--- config.mk ---
export PLATFORM = ihp-sg13g2
export DESIGN_NAME = five_bit_counter
export DESIGN_NICKNAME = d
export VERILOG_FILES = /design/src/rtl/five_bit_counter.sv
export SDC_FILE = /design/constraint.sdc
export NUM_CORES = 1
export LEC_CHECK = 0
export ABC_AREA = 1
export BUFFER_PORTS_ARGS = -buffer_cell sg13g2_buf_2
export CAP_MARGIN = 20
export CORE_AREA = 20 20 83 86
export DETAILED_ROUTE_END_ITERATION = 8
export DIE_AREA = 0 0 103 106
export GPL_ROUTABILITY_DRIVEN = 0
export GPL_TIMING_DRIVEN = 0
export PLACE_DENSITY = 0.47
export REMOVE_ABC_BUFFERS = 1
export SYNTH_ARGS = -nofsm -noshare
export SYNTH_HDL_FRONTEND = slang
export SYNTH_SLANG_ARGS = --single-unit
--- constraint.sdc ---
create_clock -name clock -period 2.55 [get_ports clock]
set_clock_uncertainty 0.15 [all_clocks]
set_input_delay 0.51 -clock clock [delete_from_list [all_inputs] [get_ports clock]]
set_output_delay 0.51 -clock clock [all_outputs]
set_load 0.02 [all_outputs]
--- src/rtl/five_bit_counter.sv ---
`default_nettype none
// ============================================================================
// Module   : five_bit_counter
// Purpose  : Saturating 5-bit up/down counter with parallel load and
//            zero/full flags.
// Revision : 1.0 - initial release
// ============================================================================

module five_bit_counter (
  input  logic       clock,
  input  logic       reset_n,
  input  logic [4:0] in,
  input  logic       load,
  input  logic       down,
  input  logic       up,
  output logic [4:0] counter,
  output logic       low,
  output logic       high
);

  localparam logic [4:0] C_MIN = 5'd0;
  localparam logic [4:0] C_MAX = 5'd31;

  logic [4:0] r_count;
  logic [4:0] w_next;

  // Priority: load, then down, then up; both directions saturate at the ends.
  always_comb begin
    w_next = r_count;
    if (load) begin
      w_next = in;
    end else if (down) begin
      if (r_count != C_MIN) w_next = r_count - 5'd1;
    end else if (up) begin
      if (r_count != C_MAX) w_next = r_count + 5'd1;
    end
  end

  always_ff @(posedge clock or negedge reset_n) begin
    if (!reset_n) r_count <= C_MIN;
    else          r_count <= w_next;
  end

  assign counter = r_count;
  assign low     = (r_count == C_MIN);
  assign high    = (r_count == C_MAX);

endmodule

`default_nettype wire

======== Yosys cells after proc, flatten, opt, wreduce, memory -nomap -nowiden ========
Cells that the tools add are included.
word-level totals
  bits in registers ....................... 5
  bits in latches ......................... 0
  RAM bits ................................ 0
  ROM bits ................................ 0
  input bits .............................. 10
  output and inout port bits .............. 7
  logic and storage cells ................. 16
  memories ................................ 0
cells by class
  add/sub/neg operators ................... 2
  multiply operators ...................... 0
  divide/modulo/power cells ............... 0
  magnitude comparators ................... 0
  eq/ne operators ......................... 3
  shift operators ......................... 0
  muxes and demuxes ....................... 5
  bitwise operators ....................... 0
  reduce and logical (&&, ||, !) cells .... 5
operators by type and width
  operator                                                            number
  5-bit 2-to-1 mux                                                    5
  3-bit nonzero test                                                  2
  5-bit by 1-bit adder with 5-bit output, second input constant       1
  5-bit == test, second input constant                                1
  5-bit logical NOT                                                   1
  5-bit != test, second input constant                                1
  5-bit nonzero test                                                  1
  5-bit by 1-bit subtractor with 5-bit output, second input constant  1
  3-bit by 2-bit != test with 1-bit output, second input constant     1
  3-bit AND reduction                                                 1

======== Longest topological paths before layout ========
Gate-level depths: netlist of run 1.
  word-level depth ........................ 5
  gate-level depth with buffers ........... 9
  gate-level depth less buffers ........... 8

======== Least setup slack after synthesis of run 1 ========
OpenSTA, ideal clock, no wires.
  path type ............................... register to output
  start point ............................. register r_count[0] (netlist: counter[0])
  end point ............................... output port high
  arrival time ............................ 0.610 ns
  data required time ...................... 1.890 ns
  setup slack ............................. 1.280 ns
  cell stages (with the launch flop) ...... 5
  path buffers ............................ 0
  path through ............................ dfrbpq_1 -> nand2_2 -> nor2_1 -> nand2_2 -> inv_1
on the way
  longest elaborated chain between the ends .. 1
RTL lines
  what                    line  text
  from (decl)             24    logic [4:0] r_count;
  from (signal assigned)  41    else r_count <= w_next;
  5-bit == test           46    assign high = (r_count == C_MAX);
  to (decl)               18    output logic high
Every way passes these cells.

======== Worst setup path in the final report of run 1 ========
Ends and elaborated chain as after synthesis.

==> results of run 1 <==
cell type report:
cell class / instances / area (µm²)
fillers: 283 / 2790
multi-input cells: 59 / 499
flip-flops and latches: 5 / 245
repair buffers: 17 / 152
inverters: 9 / 50.8
clock buffers: 3 / 27.2
clock inverters: 1 / 5.44
placed cells by master, fill, tap and decap left out, types with 2 or more instances in the layout:
cell / instances
dfrbpq_1: 5
inv_1: 9
o21ai_1: 3
nand2b_1: 2
nand2_2: 5
nand3_1: 12
nor2_1: 6
nor2b_1: 2
buf_2: 19
nand2_1: 25
critical path, stage by stage, from the launching register on:
cell and delay [ps]:
dfrbpq_1 250, nand2_2 120, nor2_1 90, nand2_2 70, inv_1 40, buf_2 90
cells in the mapped netlist:
library cell,instances
nor2_1,6
nand3_1,12
nand2_1,25
buf_8,1
inv_1,8
dfrbpq_1,5
nor2_2,1
inv_2,1
nor2b_2,1
nand2b_1,2
o21ai_1,3
xor2_1,1
a21oi_1,1
nand2_2,5
nor2b_1,2
where the power goes:
group / internal, W / switching, W
clock network: 0.0000242 / 0.0000192
logic: 0.0000318 / 0.0000466
registers: 0.000122 / 0.0000119
kinds of logic (layout without fill, tap and decap cells):
| group | after synthesis | count (layout) | share of synthesized area (%) |
|---|---|---|---|
| compound gates | 4 | 4 | 4.43 |
| xor+xnor | 1 | 1 | 1.77 |
| buf+inv | 10 | 30 | 9.09 |
| flops | 5 | 5 | 29.9 |
| simple gates | 54 | 54 | 54.8 |
final timing paths:
path                                  from    endpoint  slack, ps  cells past startpoint
worst min register to register  counter[4]  counter[4]        180                      2
worst max register to register  counter[0]  counter[4]       1370                      8
min in group asynchronous          reset_n  counter[2]        440                      1
max in group asynchronous          reset_n  counter[4]       1790                      1
worst max-delay path            counter[0]        high       1080                      5
worst min-delay path            counter[4]  counter[4]        180                      2
layer usage:
metal / GRT usage, % / share of wire [%] / wire (µm) / up-vias
Metal4: 0 / 0.50 / 9 / 0
Metal1: - / - / - / 273
Metal2: 4.97 / 48 / 862 / 211
Metal5: 0 / 0 / 0 / -
Metal3: 4.84 / 52 / 929 / 4
metrics by stage:
step	cells	cell area (µm²)	setup slack [ps]
finish	94	980	1080
global route	94	980	985
CTS	94	980	1070
detailed placement	90	947	1010
global placement	89	940	1160
floorplan	73	795	1280
==> out/metrics.cfg, run 1 <==
[outcome]
status=complete, no violations

[cts]
cts_resized=0
tritoncts=done
cts.sinks=5
postCtsSetupBuffers=0
clkTransAtPathRegs_ps=40
worstSkewPairLatency_ps=140
ctsLongestPathBuffers=2
h-tree-depth=1
hold_buffers=0
cts_root_buffer=buf_2
cts_buffers=3

[floorplan]
ios=17
rows=16
fp.dieH_um=106
nWellTaps=0
design.die.area_um2=10900
die_w_um=103
start_util_pct=21.7
fp.coreArea_um2=3770

[pwr]
power_density_nw_per_um2=261
ir_drop_mv=1.62
power_w=0.000256
cellLeakagePower_nw=175

[sta]
max_freq_mhz=680
relSlewSlack_pct=93.0
tightest_slew_ps=176
drv_fanout=0
finalSetupViolations=0
period_share_pct=57.7
min_period_ps=1470
fin_hold_ws_ps=178
rsz0062_at_grt=false
hold_violations=0
maxSlewViolCount=0
finalSetupTns_ps=0

[yosys]
synth_top_area_share_pct=29.9
yosysWarnings=1
synth_area_leaders=dfrbpq_1 30%, nand2_1 22%, nand3_1 13%
synth_top_area_cell=dfrbpq_1
ys_types=15
synth-seq-cells=5
synthCells=74
syn_avg_cell_area_um2=11.1
syn-cell-area_um2=818
yosysSeqAreaShare_pct=29.9

[detailed_routing]
drt_first_pass_iters=4
ant_nets=0
wl_per_cell_um=19.2
drc=0
viasPerCell=5.19
drt_iter0_drc=16
drt-total-wl_mm=1.80
dr_total_vias=488

[global_route]
grt_pass1_wl_mm=2.81
grtUsageTotal_pct=2.46
grt_remaining_overflow=0
grt_max_degree=9
antenna_found_initial=0
grt_pass1_vias=494

[critical_path]
crit_type=reg2out
cp_max_fo=6
cp.arrival_ps=810
critical_path_required_ps=1890
endpoint_kind=primary output
critPathLaunchType=flip-flop

[final_layout]
areaGrowthSynthToFinish_pct=19.7
layout-drive-gt1-share_pct=28.7
utilization_pct=26.0
final_nets=105
diodes=0
largest_reg_flops=5

[run]
max_cap_violations=0

[min_path]
hp-class=reg2reg

[placed_design]
dp_hpwl_mm=1.48
numPortBuffers=16

(Power assumes the default switching activity.)
==> inputs of run 2 (changes only) <==
- PLACE_DENSITY: 0.47 -> 0.48
- clock period: 2.55 -> 1.2 ns (I/O delays scaled with it)
==> run 2 against run 1 <==
Net effect:
- sequential share of layout area fell by 0.40 points
- critical path depth did not move
- sequential cell count did not move
- register-to-register slack got worse by 1300 ps
- critical path type unchanged
- worst setup slack got worse by 1000 ps
- sequential power rose by 120%
- critical endpoint unchanged
- die area did not move
- total power rose by 120%
- utilization rose by 1.0 points
- global-route usage barely moved
- non-clock buffer count rose by 4
==> out/metrics.cfg, run 2 (synthesis gave the netlist of run 1 again) <==
[outcome]
status=complete, no violations

[critical_path]
cp.arrival_ps=730
critPathLaunchType=flip-flop
crit_top_cell=nand2_2
endpoint_kind=primary output
crit_type=reg2out
cp_max_fo=6
cpPeakStageDelay_ps=220
critical_path_required_ps=810
cp_cell_sequence=nand2_2 > nor2_1 > nand2_2 > inv_1 > buf_2
critical-path-slowest-cell=dfrbpq_2

[final_layout]
layout_common_cells=25 x nand2_1, 19 x buf_2, 12 x nand3_1
areaGrowthSynthToFinish_pct=24.4
multi_input_area_um2=503
final_cell_area_um2=1020
diodes=0
layout-drive-gt1-share_pct=31.6
final_common_cell=nand2_1
largest_reg_flops=5
final_nets=109
final_cells=98
final-seq-area_um2=250
fill_cells=289

[floorplan]
ios=17
design.die.area_um2=10900
nWellTaps=0
fp.dieH_um=106
start_util_pct=21.7
die_w_um=103
rows=16
fp.coreArea_um2=3770

[cts]
ctsLongestPathBuffers=2
cts.sinks=5
worstSkewPairLatency_ps=140
h-tree-depth=1
cts_buffers=3
tritoncts=done
hold_buffers=0
cts_root_buffer=buf_2
clkTransAtPathRegs_ps=40

[sta]
drv_fanout=0
maxSlewViolCount=0
rsz0062_at_grt=false
finalSetupViolations=0
hold_violations=0
min_period_ps=1120
period_share_pct=93.3
relSlewSlack_pct=93.5
finalSetupTns_ps=0
max_freq_mhz=893
tightest_slew_ps=164

[global_route]
grt_pass1_vias=498
grt_max_degree=9
antenna_found_initial=0
grtUsageTotal_pct=2.47
grt_pass1_wl_mm=2.89
grt_remaining_overflow=0

[pwr]
clkPwrFrac_pct=16.6
p_sw_share_pct=30.4
p_switching_w=0.000170
power_density_nw_per_um2=550
cellLeakagePower_nw=172
ir_drop_mv=6.02
p_seq_share_pct=51.9
combPwrFrac_pct=31.6
p_int_w=0.000389

[detailed_routing]
viasPerCell=4.88
drc=0
wl_per_cell_um=18.6
ant_nets=0
dr_total_vias=478
drt-total-wl_mm=1.82
drt_first_pass_iters=4
drt_iter0_drc=24

[run]
max_cap_violations=0

[placed_design]
dpl.cell_count=90
numPortBuffers=16
dp_hpwl_mm=1.49
placed_cell_area_um2=947

[min_path]
hp-class=in2async

==> run 2: cell types whose count changed in the layout (fill, tap and decap cells not counted), sizes merged <==
cell  previous run  this run
buf             20        24
==> run 2: metal layers <==
layer | routed length (µm) | global-route usage [%] | vias to the layer above
Metal1 | - | - | 282
Metal4 | 0 | 0 | 0
Metal2 | 989 | 6.21 | 196
Metal5 | 0 | 0 | -
Metal3 | 829 | 3.98 | 0
==> run 2: final timing paths <==
path | start | end | slack (ps) | cells past startpoint
worst max-delay path | counter[0] | high | 80 | 5
worst min-delay path | reset_n | counter[2] | 160 | 1
worst max register to register | counter[3] | counter[4] | 120 | 8
worst min register to register | counter[2] | counter[2] | 190 | 2
max in group asynchronous | reset_n | counter[4] | 720 | 1
min in group clock | counter[2] | counter[2] | 190 | 2
==> run 2: worst max-delay path: cells and delay by family, from the launching register on <==
| family | cells | cell delay [ps] |
|---|---|---|
| buf+inv | 2 | 130 |
| flops | 1 | 220 |
| simple gates | 3 | 230 |
==> run 2: stage by stage <==
stage / total power, W / setup slack [ps] / utilization, % / hold slack, ps
2_1_floorplan: 0.000391 / 127 / - / 187
3_3_place_gp: 0.000452 / 44.0 / 24.9 / 189
3_5_place_dp: 0.000456 / -44.8 / 25.1 / 195
4_1_cts: 0.000551 / 15.0 / 26.0 / 161
5_1_grt: 0.000594 / 5.04 / 27.0 / 153
6_report: 0.000559 / 80.8 / 27.0 / 157
==> run 2: cell type report <==
cell class | instances | area share (%)
multi-input cells | 59 | 49.4
inverters | 9 | 4.99
flip-flops and latches | 5 | 24.6
repair buffers | 21 | 17.8
clock inverters | 1 | 0.535
clock buffers | 3 | 2.67
==> run 2: timing repair <==
action / 4_1_cts / 5_1_grt
endpoints found under the setup margin: 1 / 7
pin swaps: 0 / 3
resized for setup: 1 / 3
setup buffers: 0 / 4
==> run 2: power groups by stage <==
stage               clock [W]  combinational, W  sequential, W
finish              0.0000927          0.000177       0.000290
detailed placement          0          0.000169       0.000288
global placement            0          0.000165       0.000287
floorplan                   0         0.0000926       0.000298
CTS                 0.0000941          0.000170       0.000287
global route         0.000103          0.000198       0.000293
==> inputs of run 3 (changes only) <==
- PLACE_DENSITY: 0.48 -> unset
- PLACE_DENSITY_LB_ADDON: unset -> 0.25
==> run 3 against run 2 <==
Net effect:
- routed wire length increased by 3.6%
- final cell count increased by 1.0%
- via count decreased by 0.84%
- highest routed layer is now Metal4
- combinational power increased by 3%
- die area unchanged
- non-clock buffer count increased by 1
- critical path depth unchanged
- register-to-register slack about the same
==> out/metrics.cfg, run 3 (synthesis gave the netlist of run 1 again) <==
[pwr]
p_seq_share_pct=50.7
power_w=0.000563
p_switching_w=0.000173
power_density_nw_per_um2=547
cellLeakagePower_nw=172
p_sw_share_pct=30.7
combPwrFrac_pct=32.6
ir_drop_mv=5.08
clkPwrFrac_pct=16.8
p_int_w=0.000390

[final_layout]
largest_reg_flops=5
layout-drive-gt1-share_pct=32.3
diodes=0
areaGrowthSynthToFinish_pct=25.7
final_nets=110
final_common_cell=nand2_1
layout_common_cells=24 x nand2_1, 20 x buf_2, 12 x nand3_1

[critical_path]
critical_path_required_ps=810
cp.arrival_ps=740
critPathLaunchType=flip-flop
endpoint_kind=primary output
cp_cell_sequence=nand2_2 > nor2_1 > nand2_2 > inv_1 > buf_2
path_buf_inv=2
crit_top_cell=nand2_2
crit_type=reg2out
cp-startpoint=counter[0]
r2r-start=counter[0]
critical-path-slowest-cell=dfrbpq_2
crit_family=simple AND/OR/NAND/NOR gates
cp_max_fo=6
cpPeakStageDelay_ps=220

[floorplan]
start_util_pct=21.7
design.die.area_um2=10900
nWellTaps=0
die_w_um=103
ios=17
fp.dieH_um=106
rows=16
fp.coreArea_um2=3770

[cts]
ctsLongestPathBuffers=2
cts_buffers=3
cts_root_buffer=buf_2
worstSkewPairLatency_ps=140
h-tree-depth=1
cts.sinks=5
tritoncts=done
clkTransAtPathRegs_ps=40
hold_buffers=0

[sta]
rsz0062_at_grt=true
maxSlewViolCount=0
finalSetupViolations=0
drv_fanout=0
max_freq_mhz=886
relSlewSlack_pct=93.2
tightest_slew_ps=171
period_share_pct=94.0
finalSetupTns_ps=0
min_period_ps=1130
hold_violations=0

[global_route]
grt_remaining_overflow=0
grt_pass1_wl_mm=3.02
grtUsageTotal_pct=2.49
grt_max_degree=9
grt_pass1_vias=522
antenna_found_initial=0

[detailed_routing]
drt_iter0_drc=19
dr_wl_metal4_um=20
top_layer=Metal4
drt-total-wl_mm=1.88
drt-metal2-wl_mm=1.13
drc=0
metal3_length_um=733
viasPerCell=4.79
drt_first_pass_iters=4
wl_per_cell_um=19.0
dr_total_vias=474
ant_nets=0

[min_path]
hp-class=in2async

[run]
max_cap_violations=0

[outcome]
status=complete, no violations

[placed_design]
dp_hpwl_mm=1.51
numPortBuffers=16

## run 3: path summary, 6_finish.rpt
check | to | slack (ps) | cells after the start
min | counter[1] | 160 | 1
max in group asynchronous | counter[4] | 720 | 1
min in group clock | counter[4] | 200 | 2
max | high | 70 | 5
max reg2reg | counter[4] | 110 | 8
min reg2reg | counter[4] | 200 | 2
## run 3: area by class of cell
| class | count | area (µm²) |
|---|---|---|
| Inverter | 9 | 50.8 |
| Clock buffer | 3 | 27.2 |
| Sequential cell | 5 | 249 |
| Clock inverter | 1 | 5.44 |
| Multi-Input combinational cell | 59 | 506 |
| Fill cell | 281 | 2750 |
| Timing Repair Buffer | 22 | 191 |
## run 3: per-stage QoR
| step | cell area (µm²) | hold slack [ps] | utilization (%) | cells | setup WS, ps |
|---|---|---|---|---|---|
| after floorplan | 795 | 187 | - | 73 | 127 |
| after global placement | 940 | 195 | 24.9 | 89 | 29.7 |
| after detailed placement | 947 | 184 | 25.1 | 90 | -41.8 |
| after CTS | 982 | 161 | 26.0 | 94 | 17.7 |
| after global routing | 1030 | 166 | 27.3 | 99 | -14.7 |
| final | 1030 | 163 | 27.3 | 99 | 71.7 |
## run 3: power by group through the flow
| stage | sequential, W | clock (W) | combinational (W) |
|---|---|---|---|
| CTS | 0.000287 | 0.0000923 | 0.000171 |
| global route | 0.000289 | 0.000103 | 0.000209 |
| detailed placement | 0.000288 | 0 | 0.000169 |
| finish | 0.000285 | 0.0000944 | 0.000183 |
| floorplan | 0.000298 | 0 | 0.0000926 |
| global placement | 0.000286 | 0 | 0.000167 |
## run 3: timing repair
action,in CTS,in global routing
gates resized for setup,1,4
endpoints found under the hold margin,0,0
pin swaps,0,4
endpoints found under the setup margin,1,7
setup buffers,0,5
## run 3: metal layers
metal   up-vias  GRT usage (%)
Metal1      282              -
Metal5        -              0
Metal3        4           3.55
Metal4        0              0
Metal2      188           6.90
